### src/rtl/gf_serial_reducer.sv
// Bit-serial GF(2^m) reducer: one product bit per cycle, responder on op_enable/op_finish.
// Optional build macro GF_RED_EARLY_EXIT_EN ends the reduction once no bits remain at or above m.
module gf_serial_reducer #(
  parameter int DATA_WIDTH = 32
) (
  input  logic                            clk,
  input  logic                            rst_n,
  input  logic                            op_enable,
  output logic                            op_finish,
  output logic                            op_error,
  output logic                            op_busy,
  input  logic [$clog2(DATA_WIDTH):0]     polyn_grade,
  input  logic [DATA_WIDTH:0]             polyn_red_in,
  input  logic [2*DATA_WIDTH-1:0]         reduc_in,
  output logic [DATA_WIDTH-1:0]           out_poly
);

  localparam int GW = $clog2(DATA_WIDTH) + 1;
  localparam int RW = 2 * DATA_WIDTH;
  localparam int IW = $clog2(RW);
`ifdef GF_RED_EARLY_EXIT_EN
  localparam bit EARLY_EXIT = 1'b1;
`else
  localparam bit EARLY_EXIT = 1'b0;
`endif

  typedef enum logic [1:0] {
    S_IDLE   = 2'd0,
    S_REDUCE = 2'd1,
    S_DONE   = 2'd2
  } state_t;

  state_t                state_q, state_d;
  logic [GW-1:0]         m_q, m_d;
  logic [DATA_WIDTH-1:0] tail_q, tail_d;
  logic [RW-1:0]         rem_q, rem_d;
  logic [IW-1:0]         idx_q, idx_d;
  logic [DATA_WIDTH-1:0] out_poly_q, out_poly_d;
  logic                  op_error_q, op_error_d;
  logic                  op_finish_q, op_finish_d;
  logic                  op_busy_q, op_busy_d;

  logic                  m_ok_s;
  logic [RW-1:0]         in_mask_s;
  logic [DATA_WIDTH:0]   tail_mask_s;
  logic [DATA_WIDTH-1:0] res_mask_s;
  logic [RW-1:0]         tail_sh_s;
  logic [RW-1:0]         rem_upd_s;
  logic                  hi_zero_s;

  // Datapath helpers: input masks, one reduction step and the early-exit test.
  always_comb begin
    m_ok_s      = (polyn_grade >= GW'(2)) && (polyn_grade <= GW'(DATA_WIDTH));
    in_mask_s   = ~({RW{1'b1}} << ((32'(polyn_grade) << 1) - 32'd1));
    tail_mask_s = ~({(DATA_WIDTH+1){1'b1}} << polyn_grade);
    res_mask_s  = ~({DATA_WIDTH{1'b1}} << m_q);
    tail_sh_s   = {{(RW-DATA_WIDTH){1'b0}}, tail_q} << (idx_q - IW'(m_q));
    if (rem_q[idx_q]) begin
      rem_upd_s = rem_q ^ tail_sh_s ^ ({{(RW-1){1'b0}}, 1'b1} << idx_q);
    end else begin
      rem_upd_s = rem_q;
    end
    // Bits above idx are already zero, so this is rem[idx:m]==0.
    hi_zero_s = ((rem_q >> m_q) == {RW{1'b0}});
  end

  // Next-state and registered-output computation for the handshake FSM.
  always_comb begin
    state_d     = state_q;
    m_d         = m_q;
    tail_d      = tail_q;
    rem_d       = rem_q;
    idx_d       = idx_q;
    out_poly_d  = out_poly_q;
    op_error_d  = op_error_q;
    op_finish_d = op_finish_q;
    case (state_q)
      S_IDLE: begin
        op_finish_d = 1'b0;
        if (op_enable && m_ok_s) begin
          m_d     = polyn_grade;
          tail_d  = DATA_WIDTH'(polyn_red_in & tail_mask_s);
          rem_d   = reduc_in & in_mask_s;
          idx_d   = IW'((32'(polyn_grade) << 1) - 32'd2);
          state_d = S_REDUCE;
        end else if (op_enable) begin
          state_d = S_DONE;
        end else begin
          state_d = S_IDLE;
        end
      end
      S_REDUCE: begin
        if (!op_enable) begin
          state_d = S_IDLE;
        end else if (EARLY_EXIT && hi_zero_s) begin
          out_poly_d  = rem_q[DATA_WIDTH-1:0] & res_mask_s;
          op_error_d  = 1'b0;
          op_finish_d = 1'b1;
          state_d     = S_DONE;
        end else begin
          rem_d = rem_upd_s;
          idx_d = idx_q - IW'(1);
          if (idx_q == IW'(m_q)) begin
            out_poly_d  = rem_upd_s[DATA_WIDTH-1:0] & res_mask_s;
            op_error_d  = 1'b0;
            op_finish_d = 1'b1;
            state_d     = S_DONE;
          end else begin
            state_d = S_REDUCE;
          end
        end
      end
      S_DONE: begin
        if (!op_enable) begin
          op_finish_d = 1'b0;
          state_d     = S_IDLE;
        end else if (!op_finish_q) begin
          // Only the out-of-range path arrives here without op_finish set.
          op_finish_d = 1'b1;
          op_error_d  = 1'b1;
          out_poly_d  = {DATA_WIDTH{1'b0}};
        end else begin
          op_finish_d = 1'b1;
        end
      end
      default: begin
        op_finish_d = 1'b0;
        state_d     = S_IDLE;
      end
    endcase
    op_busy_d = (state_d == S_REDUCE);
  end

  // State and output registers.
  always_ff @(posedge clk or negedge rst_n) begin
    if (!rst_n) begin
      state_q     <= S_IDLE;
      m_q         <= {GW{1'b0}};
      tail_q      <= {DATA_WIDTH{1'b0}};
      rem_q       <= {RW{1'b0}};
      idx_q       <= {IW{1'b0}};
      out_poly_q  <= {DATA_WIDTH{1'b0}};
      op_error_q  <= 1'b0;
      op_finish_q <= 1'b0;
      op_busy_q   <= 1'b0;
    end else begin
      state_q     <= state_d;
      m_q         <= m_d;
      tail_q      <= tail_d;
      rem_q       <= rem_d;
      idx_q       <= idx_d;
      out_poly_q  <= out_poly_d;
      op_error_q  <= op_error_d;
      op_finish_q <= op_finish_d;
      op_busy_q   <= op_busy_d;
    end
  end

  assign op_finish = op_finish_q;
  assign op_error  = op_error_q;
  assign op_busy   = op_busy_q;
  assign out_poly  = out_poly_q;

endmodule
### config.mk
export PLATFORM = ihp-sg13g2
export DESIGN_NAME = gf_serial_reducer
export DESIGN_NICKNAME = d
export VERILOG_FILES = /design/src/rtl/gf_serial_reducer.sv
export SDC_FILE = /design/constraint.sdc
export NUM_CORES = 1
export LEC_CHECK = 0
export ABC_CLOCK_PERIOD_IN_PS = 5600
export BUFFER_PORTS_ARGS = -buffer_cell sg13g2_buf_2
export CORE_MARGIN = 25
export CORE_UTILIZATION = 55
export DETAILED_ROUTE_END_ITERATION = 8
export GPL_TIMING_DRIVEN = 0
export PLACE_DENSITY = 0.75
export SLEW_MARGIN = 40
export SYNTH_ARGS = -nofsm -noshare
export SYNTH_HDL_FRONTEND = slang
export SYNTH_SLANG_ARGS = --single-unit
export TNS_END_PERCENT = 5
### constraint.sdc
create_clock -name clk -period 5.6 [get_ports clk]
set_input_delay 0.84 -clock clk [delete_from_list [all_inputs] [get_ports clk]]
set_output_delay 0.84 -clock clk [all_outputs]
set_load 0.005 [all_outputs]
### ihp-sg13g2_excerpts/config.mk
# From ihp-sg13g2/config.mk (excerpt)
# A value set with ?= is a default, which the design's own settings replace.
export DONT_USE_CELLS += \
sg13g2_lgcp_1 \
sg13g2_sighold \
sg13g2_slgcp_1 \
sg13g2_dfrbp_2
export IO_PLACER_V ?= Metal2
export IO_PLACER_H ?= Metal3
export MIN_ROUTING_LAYER    ?= Metal2
export MAX_ROUTING_LAYER    ?= Metal5
### ihp-sg13g2_excerpts/tech.lef
# From ihp-sg13g2/lef/sg13g2_tech.lef (excerpt)
LAYER Metal1
  TYPE ROUTING ;
  DIRECTION HORIZONTAL ;
  PITCH 0.42 ;
  WIDTH 0.16 ;
END Metal1
LAYER Metal2
  TYPE ROUTING ;
  DIRECTION VERTICAL ;
  PITCH 0.48 ;
  WIDTH 0.20 ;
END Metal2
LAYER Metal3
  TYPE ROUTING ;
  DIRECTION HORIZONTAL ;
  PITCH 0.42 ;
  WIDTH 0.20 ;
END Metal3
LAYER Metal4
  TYPE ROUTING ;
  DIRECTION VERTICAL ;
  PITCH 0.48 ;
  WIDTH 0.20 ;
END Metal4
LAYER Metal5
  TYPE ROUTING ;
  DIRECTION HORIZONTAL ;
  PITCH 0.42 ;
  WIDTH 0.20 ;
END Metal5
# From ihp-sg13g2/lef/sg13g2_stdcell.lef (excerpt)
SITE CoreSite
  CLASS CORE ;
  SIZE 0.48 BY 3.78 ;
END CoreSite
### ihp-sg13g2_excerpts/setRC.tcl
# From ihp-sg13g2/setRC.tcl (excerpt)
# kohm/um and pF/um, for estimates until the routed wires are extracted.
set_layer_rc -layer Metal2 -resistance 2.53519E-03 -capacitance 1.69121E-04
set_layer_rc -layer Metal3 -resistance 1.54329E-03 -capacitance 1.82832E-04
set_layer_rc -layer Metal4 -resistance 6.31424E-04 -capacitance 1.66454E-04
set_layer_rc -layer Metal5 -resistance 6.84051E-04 -capacitance 8.57431E-05
set_wire_rc -signal -resistance 2.07259E-03 -capacitance 1.73072E-04
set_wire_rc -clock -resistance 2.48603E-03 -capacitance 1.44812E-04
### ihp-sg13g2_excerpts/cells.lib
/* Excerpt of the cell library that the flow read, with its values unchanged. Cells: for some kinds
   of gate, the type with the most total area after synthesis of the first run. Some cells of the
   worst setup path after synthesis of the first run are included. Some of that path's arcs have
   their delay table, with only the index points near the path's slews and loads. Where several
   tables fit an arc's edges, the slowest sets its delay; tables that set no delay on this path are
   left out. Further tables are examples, with their first few index points only. Everything else is
   left out. */
/* ihp-sg13g2/lib/sg13g2_stdcell_typ_1p20V_25C.lib */
library (sg13g2_stdcell_typ_1p20V_25C) {
  delay_model : table_lookup;
  capacitive_load_unit (1,pf);
  leakage_power_unit : "1pW";
  time_unit : "1ns";
  voltage_unit : "1V";
  nom_temperature : 25;
  nom_voltage : 1.2;
  operating_conditions (sg13g2_stdcell_typ_1p20V_25C) {
    process : 1;
    temperature : 25;
    voltage : 1.2;
  }
  lu_table_template (TIMING_DELAY_7x7ds1) {
    variable_1 : input_net_transition;
    variable_2 : total_output_net_capacitance;
  }
  power_lut_template (passive_POWER_7x1ds1) {
    variable_1 : input_transition_time;
  }
  cell (sg13g2_a22oi_1) {
    area : 10.8486;
    pin (Y) {
      direction : "output";
      function : "!((A1*A2)+(B1*B2))";
      timing () {
        related_pin : "A2";
        timing_sense : negative_unate;
        timing_type : combinational;
        when : "(A1 * B1)";
        cell_rise (TIMING_DELAY_7x7ds1) {
          index_1 ("0.0186, 0.0966");
          index_2 ("0.001, 0.0234");
          values ( \
            "0.0613914, 0.19217", \
            "0.0914372, 0.225951" \
          );
        }
      }
    }
    pin (A1) {
      direction : "input";
      capacitance : 0.00310361;
    }
    pin (A2) {
      direction : "input";
      capacitance : 0.00309569;
    }
    pin (B1) {
      direction : "input";
      capacitance : 0.00303787;
    }
    pin (B2) {
      direction : "input";
      capacitance : 0.00301539;
    }
  }
  cell (sg13g2_buf_1) {
    area : 7.2576;
    cell_leakage_power : 110.317;
    pin (X) {
      direction : "output";
      function : "A";
      timing () {
        related_pin : "A";
        timing_sense : positive_unate;
        timing_type : combinational;
        cell_rise (TIMING_DELAY_7x7ds1) {
          index_1 ("0.0186, 0.0966");
          index_2 ("0.0234, 0.039");
          values ( \
            "0.115315, 0.158891", \
            "0.149228, 0.192875" \
          );
        }
      }
    }
    pin (A) {
      direction : "input";
      capacitance : 0.00226339;
    }
  }
  cell (sg13g2_dfrbpq_1) {
    area : 48.9888;
    cell_leakage_power : 510.516;
    pin (Q) {
      direction : "output";
      function : "IQ";
    }
    pin (CLK) {
      direction : "input";
      capacitance : 0.00276968;
      internal_power () {
        rise_power (passive_POWER_7x1ds1) {
          index_1 ("0.0186, 0.0966");
          values ( \
            "0.0110468, 0.0106605" \
          );
        }
      }
    }
    pin (D) {
      direction : "input";
      capacitance : 0.00141962;
    }
    pin (RESET_B) {
      direction : "input";
      capacitance : 0.00508666;
    }
    ff (IQ,IQN) {
      clear : "RESET_B'";
      clocked_on : "CLK";
      next_state : "D";
    }
  }
  cell (sg13g2_mux4_1) {
    area : 38.1024;
    cell_leakage_power : 464.975;
    pin (X) {
      direction : "output";
      function : "(A0*(!S0*!S1))+(A1*(S0*!S1))+(A2*(!S0*S1))+(A3*(S0*S1))";
    }
    pin (A0) {
      direction : "input";
      capacitance : 0.0027824;
    }
    pin (A1) {
      direction : "input";
      capacitance : 0.00275974;
    }
    pin (A2) {
      direction : "input";
      capacitance : 0.00278105;
    }
    pin (A3) {
      direction : "input";
      capacitance : 0.00284281;
    }
    pin (S0) {
      direction : "input";
      capacitance : 0.00824878;
    }
    pin (S1) {
      direction : "input";
      capacitance : 0.00501805;
    }
  }
  cell (sg13g2_nand2_1) {
    area : 7.2576;
    cell_leakage_power : 81.2456;
    pin (Y) {
      direction : "output";
      function : "!(A*B)";
      timing () {
        related_pin : "B";
        timing_sense : negative_unate;
        timing_type : combinational;
        cell_fall (TIMING_DELAY_7x7ds1) {
          index_1 ("0.0186, 0.0966, 0.174");
          index_2 ("0.001, 0.0234");
          values ( \
            "0.0350609, 0.128175", \
            "0.0596944, 0.16506", \
            "0.0739712, 0.196359" \
          );
        }
      }
    }
    pin (A) {
      direction : "input";
      capacitance : 0.00288593;
    }
    pin (B) {
      direction : "input";
      capacitance : 0.00297812;
    }
  }
  cell (sg13g2_nor2_1) {
    area : 7.2576;
    pin (Y) {
      direction : "output";
      function : "!(A+B)";
      timing () {
        related_pin : "B";
        timing_sense : negative_unate;
        timing_type : combinational;
        cell_rise (TIMING_DELAY_7x7ds1) {
          index_1 ("0.0186, 0.0966, 0.174");
          index_2 ("0.001, 0.0234");
          values ( \
            "0.0354437, 0.167884", \
            "0.0583183, 0.203188", \
            "0.0706742, 0.236449" \
          );
        }
      }
    }
    pin (A) {
      direction : "input";
      capacitance : 0.00304068;
    }
    pin (B) {
      direction : "input";
      capacitance : 0.00291906;
    }
  }
  cell (sg13g2_o21ai_1) {
    area : 9.072;
    cell_leakage_power : 126.64;
    pin (Y) {
      direction : "output";
      function : "!((A1+A2)*B1)";
    }
    pin (A1) {
      direction : "input";
      capacitance : 0.00337155;
    }
    pin (A2) {
      direction : "input";
      capacitance : 0.0033406;
    }
    pin (B1) {
      direction : "input";
      capacitance : 0.00320963;
    }
  }
  cell (sg13g2_or3_1) {
    area : 12.7008;
    pin (X) {
      direction : "output";
      function : "(A+B+C)";
      timing () {
        related_pin : "A";
        timing_sense : positive_unate;
        timing_type : combinational;
        cell_fall (TIMING_DELAY_7x7ds1) {
          index_1 ("0.0186, 0.0966, 0.174");
          index_2 ("0.001, 0.0234");
          values ( \
            "0.132965, 0.207909", \
            "0.159973, 0.235072", \
            "0.178827, 0.255109" \
          );
        }
      }
    }
    pin (A) {
      direction : "input";
      capacitance : 0.00259423;
    }
    pin (B) {
      direction : "input";
      capacitance : 0.00252763;
    }
    pin (C) {
      direction : "input";
      capacitance : 0.00240308;
    }
  }
  cell (sg13g2_xnor2_1) {
    area : 14.5152;
    pin (Y) {
      direction : "output";
      function : "!(A^B)";
      timing () {
        related_pin : "B";
        timing_sense : non_unate;
        timing_type : combinational;
        cell_fall (TIMING_DELAY_7x7ds1) {
          index_1 ("0.0966, 0.174");
          index_2 ("0.001, 0.0234");
          values ( \
            "0.0675306, 0.173567", \
            "0.0833229, 0.204682" \
          );
        }
      }
    }
    pin (A) {
      direction : "input";
      capacitance : 0.00562179;
    }
    pin (B) {
      direction : "input";
      capacitance : 0.00508831;
    }
  }
}
Cells and area after synthesis of the first run, for the excerpt's cell types --
Instances and area:
- dfrbpq_1 | number 144, total area 7054.4 µm²
- mux4_1 | number 54, total area 2057.5 µm²
- o21ai_1 | number 206, total area 1868.8 µm²
- nand2_1 | number 191, total area 1386.2 µm²
- buf_1 | number 160, total area 1161.2 µm²
- xnor2_1 | number 79, total area 1146.7 µm²
- nor2_1 | number 153, total area 1110.4 µm²
- a22oi_1 | number 41, total area 444.8 µm²
- or3_1 | number 23, total area 292.1 µm²
- other types (30) | number 834, total area 9489.3 µm²
- total | number 1885, total area 26011.5 µm²

Worst setup path after synthesis of the first run, arc by arc --
No wires, ideal clock.
Launch: path type input-to-reg, input arrival 0.8400 ns
Arc by arc:
- buf_1 | timing arc A to X, edge in and out fall to fall, input transition 0.0000 ns, fanout 10, load capacitance 0.0285 pF, cell delay 0.1111 ns
- or3_1 | timing arc A to X, edge in and out fall to fall, input transition 0.0948 ns, fanout 1, load capacitance 0.0022 pF, cell delay 0.1635 ns
- buf_1 | timing arc A to X, edge in and out fall to fall, input transition 0.0321 ns, fanout 8, load capacitance 0.0215 pF, cell delay 0.1091 ns
- nor2_1 | timing arc B to Y, edge in and out fall to rise, input transition 0.0743 ns, fanout 1, load capacitance 0.0023 pF, cell delay 0.0599 ns
- buf_1 | timing arc A to X, edge in and out rise to rise, input transition 0.0491 ns, fanout 7, load capacitance 0.0238 pF, cell delay 0.1298 ns
- xnor2_1 | timing arc B to Y, edge in and out rise to fall, input transition 0.1056 ns, fanout 3, load capacitance 0.0086 pF, cell delay 0.1061 ns
- a21o_1 | timing arc A2 to X, edge in and out fall to fall, input transition 0.0747 ns, fanout 1, load capacitance 0.0022 pF, cell delay 0.1266 ns
- buf_1 | timing arc A to X, edge in and out fall to fall, input transition 0.0258 ns, fanout 8, load capacitance 0.0230 pF, cell delay 0.1100 ns
- a21oi_1 | timing arc B1 to Y, edge in and out fall to rise, input transition 0.0787 ns, fanout 2, load capacitance 0.0062 pF, cell delay 0.0976 ns
- nand2_1 | timing arc B to Y, edge in and out rise to fall, input transition 0.0864 ns, fanout 2, load capacitance 0.0057 pF, cell delay 0.0783 ns
- a21o_1 | timing arc A2 to X, edge in and out fall to fall, input transition 0.0513 ns, fanout 1, load capacitance 0.0030 pF, cell delay 0.1196 ns
- a22oi_1 | timing arc A2 to Y, edge in and out fall to rise, input transition 0.0286 ns, fanout 1, load capacitance 0.0014 pF, cell delay 0.0676 ns
End of the path: arrival 2.1192 ns, required time 5.4722 ns, path slack 3.3530 ns

==> results of run 1 <==
[sequential cells by signal (all words and copies together), names as in the netlist]
name       flops
rem_q         64
out_poly      32
tail_q        32
idx_q          6
m_q            6
state_q        2
op_error       1
op_finish      1
[power by group through the flow]
stage | sequential (W) | combinational, W | clock, W
after floorplan | 0.00189 | 0.00423 | 0
after global placement | 0.00193 | 0.00554 | 0
after detailed placement | 0.00193 | 0.00592 | 0
after CTS | 0.00192 | 0.00595 | 0.00127
after global routing | 0.00195 | 0.00645 | 0.00133
final | 0.00193 | 0.00621 | 0.00129
[cell type report]
type / instances / share of cell area
inverters: 68 / 0.01244
flip-flops and latches: 144 / 0.2360
repair buffers: 283 / 0.07671
multi-input cells: 1417 / 0.5408
plain buffers: 256 / 0.08083
clock buffers: 49 / 0.05031
clock inverters: 16 / 0.002913
[worst max-delay path: stages, from the launching register on]
cell,delay (ps)
dfrbpq_1,190
buf_8,90
buf_1,390
xor2_1,270
buf_4,160
buf_1,240
buf_4,190
buf_1,220
buf_8,140
buf_1,210
buf_2,160
buf_1,220
mux4_1,360
a22oi_1,210
a21oi_1,200
xnor2_1,230
mux2_1,210
nand3_1,50
[layout by cell type (no fill, tap or decap), types with 20 or more instances in the layout]
cell / instances
buf_1: 311
o21ai_1: 206
buf_2: 192
nand2_1: 191
nor2_1: 153
dfrbpq_1: 144
mux2_1: 112
nand3_1: 105
a21oi_1: 92
inv_1: 83
xnor2_1: 79
mux4_1: 54
buf_8: 47
nor3_1: 47
nand4_1: 45
and2_1: 45
a22oi_1: 41
a21o_1: 41
xor2_1: 34
nand2b_1: 34
a221oi_1: 24
or3_1: 23
buf_4: 20
[cell families after synthesis]
| logic type | count (synthesis) | synth area share |
|---|---|---|
| AND/OR/NAND/NOR | 732 | 0.2455 |
| XOR/XNOR | 113 | 0.06306 |
| buffers and inverters | 324 | 0.1072 |
| multiplexers | 167 | 0.1580 |
| flip-flops | 144 | 0.2712 |
| AO/OA/AOI/OAI | 405 | 0.1550 |
[metrics by stage]
step | hold WS, ps | area (um^2) | instances | worst slack [ps] | util
after global placement | 273.7 | 27210 | 2017 | 2565 | 0.5821
final | 279.9 | 29900 | 2233 | 1720 | 0.6396
after floorplan | 269.8 | 26010 | 1885 | 3353 | -
after global routing | 294.0 | 29900 | 2233 | 1599 | 0.6396
after detailed placement | 275.0 | 28310 | 2168 | 1875 | 0.6055
after CTS | 282.8 | 29900 | 2233 | 1868 | 0.6396
[worst max-delay path by stage]
stage,startpoint,to,slack (ps),depth (start not counted)
floorplan,polyn_grade[1],rem_q[59],3350,12
global placement,rst_n,out_poly[9],2560,1
detailed placement,idx_q[0],rem_q[37],1870,17
CTS,idx_q[0],rem_q[37],1870,17
global route,idx_q[0],out_poly[23],1600,17
finish,idx_q[0],out_poly[23],1720,17
[routing by layer]
metal   vias to the layer above  wire length [um]  global-route usage
Metal1                     7392                 -                   -
Metal2                     7878             36160              0.3635
Metal3                     1484             37830              0.2417
Metal4                      150             14610             0.04978
Metal5                        -              1257            0.002289
==> impl_metrics.toml, run 1 <==
[yosys]
synth_common_cells = "o21ai_1, nand2_1, buf_1, nor2_1, dfrbpq_1"
ys_warn_count = 1
syn-num-nets = 1991
syn_area_per_cell_um2 = 13.80
netlist_area_um2 = 26010
synth_top_cell_by_area = "dfrbpq_1"
synth_top_area_frac = 0.2712
netlist_instances = 1885
ys_top_cells_by_area = "dfrbpq_1, mux4_1, mux2_1, o21ai_1, nand2_1"
synth_most_common_cell = "o21ai_1"
ys_seq_area_frac = 0.2712
ys_seq_elements = 144
synthFlopType = "dfrbpq_1"
synthDistinctLibCells = 39

[worst_setup_path]
path_max_fanout = 8
r2r_start = "idx_q[0]"
rrSetupSlack_ps = 1720
r2r_cells = 17
timing_worst_setup_path_type = "reg2reg"
cp-end-kind = "flop"
required_ps = 5860
r2r-end = "out_poly[23]"
worst_ep_arrival_time_ps = 4140
start_kind = "flop"

[cells_and_area]
drive_above_1_share = 0.1276
diodes = 0
num-fill-cells = 2461
final_nets = 2325
multi_input_area_um2 = 16170
regArea_um2 = 7054
area_growth_pct = 14.93

[die]
num_tap_cells = 0
die_y_um = 267.5
initial_utilization = 0.5565
ios = 141
rows = 57
fp.dieW_um = 267.5
fp.coreArea_um2 = 46750
die_area_um2 = 71540

[power_and_ir_drop]
ir_drop_uv = 9939
clkPwrFrac = 0.136
switching_share = 0.4349
combPwrFrac = 0.659
p_int_w = 0.005326
p_per_area_nw_per_um2 = 315.3
power_switching_w = 0.004100
finalPower_w = 0.009427
leakage_nw = 1232
seqPwrFrac = 0.205

[drt]
drt_wl_total_mm = 89.85
drt_iter0_drc = 1936
drc = 0
wl_per_cell_um = 40.24
dr.pass1.iters = 5
vias = 16904
avgViaCountPerCell = 7.570
ant_nets = 0

[sta]
setup_viol = 0
hold_viol = 0
tightest_slew_ps = 536.0
clock.fmax_ghz = 0.2577
max_slew_margin = 0.7863
fin_tns_setup_ps = 0
skew_ps = 19.92
fin_crit_ps = 3880
drv_fanout = 1
post-route-period-util = 0.6929
rsz0062_at_grt = "false"
final_max_slew_viol_count = 0

[clock_network]
cts.path.max_buffers = 3
clock-sinks = 144
clk_pin_slew_ps = 30
cts-root-buf = "buf_8"
cts_hold_buf = 0
cts_resized = 0
htree_levels = 5
clock_latency_ps = 380
postCtsSetupBuffers = 0
cts_tree = "built"
cts_inserted_buffers = 49

[min_path]
hold_end = "out_poly[18]"
hold_class = "reg2reg"
hold_depth = 2
min_from = "out_poly[18]"

[grt]
antenna_found_initial = 0
grt_first_pass_wirelength_mm = 127.8
track_usage = 0.1600
grt_pass1_vias = 15666
grt_max_degree = 17
overflow = 0

[run_status]
violations = "max-fanout violations"
status = "finished with violations"

[flow_run]
drv_cap = 0

[placement]
place.gp.congestion = 0.6092
dp_hpwl_mm = 74.41
numPortBuffers = 132
Note: power is estimated with default switching activity, not from simulation.
==> run 2, diff against run 1 <==
Settings changed: ABC_AREA set to 1, ABC_CLOCK_PERIOD_IN_PS 5600 to 3800.
Clock period 5.6 ns to 3.8 ns, I/O delays scaled along.
==> run 2 against run 1 <==
Against the previous run:
- the flow still finishes with violations (max-fanout violations)
- highest routed layer unchanged
- largest cell class unchanged
- area after synthesis fell by 4.4%
- worst hold slack improved by 16 ps
- via count rose by 0.66%
- core utilization rose by 1.1 points
- routed wire length fell by 4.5%
- cell area fell by 4.0%
==> impl_metrics.toml, run 2 <==
[die]
die_y_um = 262.6
die_area_um2 = 68970
initial_utilization = 0.5637
fp.dieW_um = 262.6
fp.coreArea_um2 = 44110
rows = 55
num_tap_cells = 0
ios = 141

[yosys]
synthSimpleGateAreaFrac = 0.4415
synthMuxAreaShare = 0.0007298
synth_common_cells = "nand2_1, nand3_1, nor2_1, inv_1, a21oi_1"
syn_area_per_cell_um2 = 11.45
ys_seq_area_frac = 0.2837
netlist_area_um2 = 24860
synth_most_common_cell = "nand2_1"
synth-compound-area-share = 0.1058
synthXorXnorAreaFrac = 0.05371
ys_seq_elements = 144
synthFlopType = "dfrbpq_1"
ys_warn_count = 1
ys_top_cells_by_area = "dfrbpq_1, nand2_1, nand3_1, a21oi_1, nor2_1"
synth_top_area_frac = 0.2837
synth_comb_area_leader = "simple AND/OR/NAND/NOR gates"
netlist_instances = 2171
synthDistinctLibCells = 35
syn-num-nets = 2277
synth_top_cell_by_area = "dfrbpq_1"

[worst_setup_path]
worst_ep_arrival_time_ps = 3350
cp-end-kind = "flop"
cp_slowest_cell = "buf_1"
path_max_fanout = 8
critical-path-max-stage-delay_ps = 280
r2r_start = "m_q[2]"
start_kind = "flop"
crit_buf_inv = 9
path_delay_family = "buffers and inverters"
cpMostUsedCell = "buf_1"
worstPathCellList = "buf_4 -> buf_1 -> inv_2 -> nand2_1 -> nand2_2 -> nand3_1 -> nand2_1 -> xnor2_1 -> buf_8 -> buf_1 -> buf_8 -> buf_1 -> buf_8 -> buf_1 -> nand4_1 -> nand4_1 -> nand4_1 -> nand2_1"
required_ps = 4060
worst_setup_path_startpoint = "m_q[2]"
timing_worst_setup_path_type = "reg2reg"

[sta]
skew_ps = 29.57
setup_viol = 0
fin_tns_setup_ps = 0
post-route-period-util = 0.8139
fin_crit_ps = 3093
max_slew_margin = 0.8274
drv_fanout = 1
tightest_slew_ps = 432.8
hold_viol = 0
rsz0062_at_grt = "false"
clock.fmax_ghz = 0.3233
final_max_slew_viol_count = 0

[clock_network]
htree_levels = 5
cts.path.max_buffers = 3
cts_tree = "built"
cts-root-buf = "buf_8"
clock-sinks = 144
cts_inserted_buffers = 49
clock_latency_ps = 390
cts_resized = 0
postCtsSetupBuffers = 0
clk_pin_slew_ps = 30
cts_hold_buf = 0

[cells_and_area]
area_growth_pct = 15.47
most-common-layout-cells = "nand2_1, nand3_1, buf_1"
layout_commonest_cell = "nand2_1"
largest_register_ffs = 64
drive_above_1_share = 0.1571
final_nets = 2606
diodes = 0
num-fill-cells = 2418
regMostFlops = "rem_q"

[min_path]
min_from = "out_poly[28]"
hold_class = "reg2reg"

[grt]
overflow = 0
grt_first_pass_wirelength_mm = 123.5
antenna_found_initial = 0
grt_pass1_vias = 16405
track_usage = 0.1609
grt_max_degree = 17

[drt]
drt_iter0_drc = 1783
drc = 0
drt_wl_total_mm = 85.83
vias = 17016
wl_per_cell_um = 34.14
dr.pass1.iters = 5
wl_metal2_mm = 33.04
ant_nets = 0
avgViaCountPerCell = 6.768
dr_wl_metal3_mm = 39.84
metal4WireLength_mm = 11.08

[run_status]
status = "finished with violations"
violations = "max-fanout violations"

[placement]
dp_hpwl_mm = 71.47
numPortBuffers = 131
place.gp.congestion = 0.6196

[flow_run]
drv_cap = 0
[run 2: tightest hold or removal path, stage by stage (launching register included)]
cell and delay, ps:
dfrbpq_1 180, nand2_1 40, nand2_1 40
[run 2: per-stage QoR]
stage	cells	util	cell area, um^2	hold slack [ps]	setup slack [ps]
after global placement	2302	0.5906	26050	283.5	1161
after detailed placement	2449	0.6148	27120	282.6	811.7
after global routing	2514	0.6509	28710	314.5	542.3
final	2514	0.6509	28710	295.7	707.0
after CTS	2514	0.6509	28710	293.8	807.0
after floorplan	2171	-	24860	273.8	1815
[run 2: kinds of logic (layout without fill, tap and decap cells)]
logic type,after synthesis,in the layout
multiplexers,1,1
flip-flops,144,144
AND/OR/NAND/NOR,1327,1327
XOR/XNOR,92,92
buffers and inverters,328,671
AO/OA/AOI/OAI,279,279
[run 2: path summary, 6_finish.rpt]
| check | endpoint | cells past startpoint | slack (ps) |
|---|---|---|---|
| min in group asynchronous | rem_q[4] | 3 | 800 |
| max reg2reg | out_poly[13] | 18 | 710 |
| min | out_poly[28] | 2 | 300 |
| min reg2reg | out_poly[28] | 2 | 300 |
| max in group asynchronous | tail_q[7] | 5 | 2340 |
| max | out_poly[13] | 18 | 710 |
[run 2: area by class of cell]
type | count | area (um^2) | share of cell area
multi-input combinational | 1699 | 14960 | 0.5211
timing repair buffer | 278 | 2255 | 0.07856
buffer | 158 | 1871 | 0.06516
sequential | 144 | 7054 | 0.2457
inverter | 170 | 976.1 | 0.03400
clock inverter | 16 | 87.09 | 0.003034
clock buffer | 49 | 1504 | 0.05239
[run 2: metal layers]
metal	track usage	share of wire
Metal5	0.01049	0.022
Metal4	0.03063	0.13
Metal3	0.2669	0.46
Metal2	0.3448	0.38
Power of run 2 is not shown: default switching activity piles up to over one toggle a cycle in this logic, so the estimate is an artifact.
==> run 3, diff against run 2 <==
Settings changed: ABC_CLOCK_PERIOD_IN_PS 3800 to 3000.
Clock period 3.8 ns to 3 ns, I/O delays scaled along.
==> run 3 against run 2 <==
Against the previous run:
- clock skew is 0.84 ps lower
- first-iteration DRC count is 2.4% lower
- flip-flop and latch count stayed put
- global-route usage stayed put
- non-clock buffer count is 8 higher
- largest cell class unchanged
- die area stayed put
- setup slack worse by 560 ps
- the run still ends with max-fanout violations unresolved
- core utilization is 0.24 points higher
==> impl_metrics.toml, run 3 (synthesized netlist as in run 2, its figures left out) <==
[run_status]
status = "finished with violations"
violations = "max-fanout violations"

[sta]
post-route-period-util = 0.9507
drv_fanout = 1
fin_tns_setup_ps = 0
final_max_slew_viol_count = 0
fin_crit_ps = 2852
tightest_slew_ps = 434.1
rsz0062_at_grt = "false"
max_slew_margin = 0.8269
setup_viol = 0
clock.fmax_ghz = 0.3506
skew_ps = 28.73
hold_viol = 0

[cells_and_area]
layout_commonest_cell = "nand2_1"
regMostFlops = "rem_q"
area_growth_pct = 15.90
num-fill-cells = 2412
most-common-layout-cells = "nand2_1, nand3_1, buf_2"
drive_above_1_share = 0.1614
diodes = 0
largest_register_ffs = 64
final_nets = 2614

[die]
initial_utilization = 0.5637
ios = 141
fp.coreArea_um2 = 44110
fp.dieW_um = 262.6
die_area_um2 = 68970
die_y_um = 262.6
rows = 55
num_tap_cells = 0

[drt]
drt_iter0_drc = 1741
wl_metal2_mm = 32.84
metal4WireLength_mm = 11.31
drc = 0
drt_wl_total_mm = 86.02
dr.pass1.iters = 5
avgViaCountPerCell = 6.844
ant_nets = 0
top_layer_used = "Metal5"
dr_wl_metal3_mm = 39.48
vias = 17260
wl_per_cell_um = 34.11

[grt]
overflow = 0
antenna_found_initial = 0
grt_first_pass_wirelength_mm = 123.5
track_usage = 0.1609
grt_pass1_vias = 16405
grt_max_degree = 17

[worst_setup_path]
start_kind = "flop"
required_ps = 3250
cp-end-kind = "flop"
path_max_fanout = 8
r2r_cells = 22
r2r-end = "rem_q[52]"
r2r_start = "idx_q[0]"
worst_ep_arrival_time_ps = 3100
rrSetupSlack_ps = 150
timing_worst_setup_path_type = "reg2reg"

[flow_run]
drv_cap = 0

[placement]
place.gp.congestion = 0.6196
dp_hpwl_mm = 71.47
numPortBuffers = 131

[clock_network]
clk_pin_slew_ps = 30
cts_tree = "built"
clock-sinks = 144
cts_inserted_buffers = 49
clock_latency_ps = 390
cts-root-buf = "buf_8"
cts_hold_buf = 0
cts.path.max_buffers = 3
htree_levels = 5

[min_path]
hold_depth = 3
min_from = "polyn_red_in[5]"
hold_class = "in2reg"
hold_end = "tail_q[5]"
-- run 3: cell count changes in the layout (fill, tap and decap cells not counted), sizes merged --
cell and delta:
buf +8
-- run 3: routing by layer --
layer   global-route usage  up-vias
Metal5             0.01049        -
Metal1                   -     7826
Metal3              0.2669     1396
Metal2              0.3448     7904
Metal4             0.03063      134
-- run 3: area by class of cell --
class	count	area, um^2	area share
buffer	158	1871	0.06492
clock buffer	49	1504	0.05220
clock inverter	16	87.09	0.003022
inverter	170	976.1	0.03387
multi-input combinational	1699	14960	0.5192
sequential	144	7054	0.2448
timing repair buffer	286	2362	0.08198
-- run 3: worst max path at each step --
stage | startpoint | to
6_report | idx_q[0] | rem_q[52]
4_1_cts | m_q[2] | out_poly[13]
3_3_place_gp | rst_n | tail_q[31]
2_1_floorplan | polyn_grade[1] | rem_q[39]
5_1_grt | idx_q[0] | rem_q[26]
3_5_place_dp | m_q[2] | out_poly[13]
-- run 3: per-stage QoR --
step	util	hold slack, ps	worst slack (ps)	cell area (um^2)	instances
finish	0.6533	259.7	148.0	28820	2522
detailed placement	0.6148	282.6	11.66	27120	2449
global route	0.6533	224.9	3.792	28820	2522
global placement	0.5906	283.5	481.3	26050	2302
floorplan	-	273.8	1135	24860	2171
CTS	0.6509	229.5	6.966	28710	2514
-- run 3: repair_timing --
action                     CTS  global route
gates resized for setup      0             6
setup endpoints to repair    0            47
setup buffers                0             8
-- run 3: worst max-delay path, stage by stage, from the launching register on --
cell	delay, ps
dfrbpq_1	180
buf_8	80
buf_1	160
inv_2	70
nand2_2	80
a21oi_2	110
nand2_2	90
nand3_1	80
nand2_1	80
nand2_1	40
nand2_1	50
nand2_1	60
buf_8	80
buf_1	160
buf_4	150
buf_1	170
buf_2	150
buf_1	220
nand4_1	240
nand2_1	170
xnor2_1	130
nand2_1	80
a22oi_1	80
Power of run 3 is left out for the same reason.
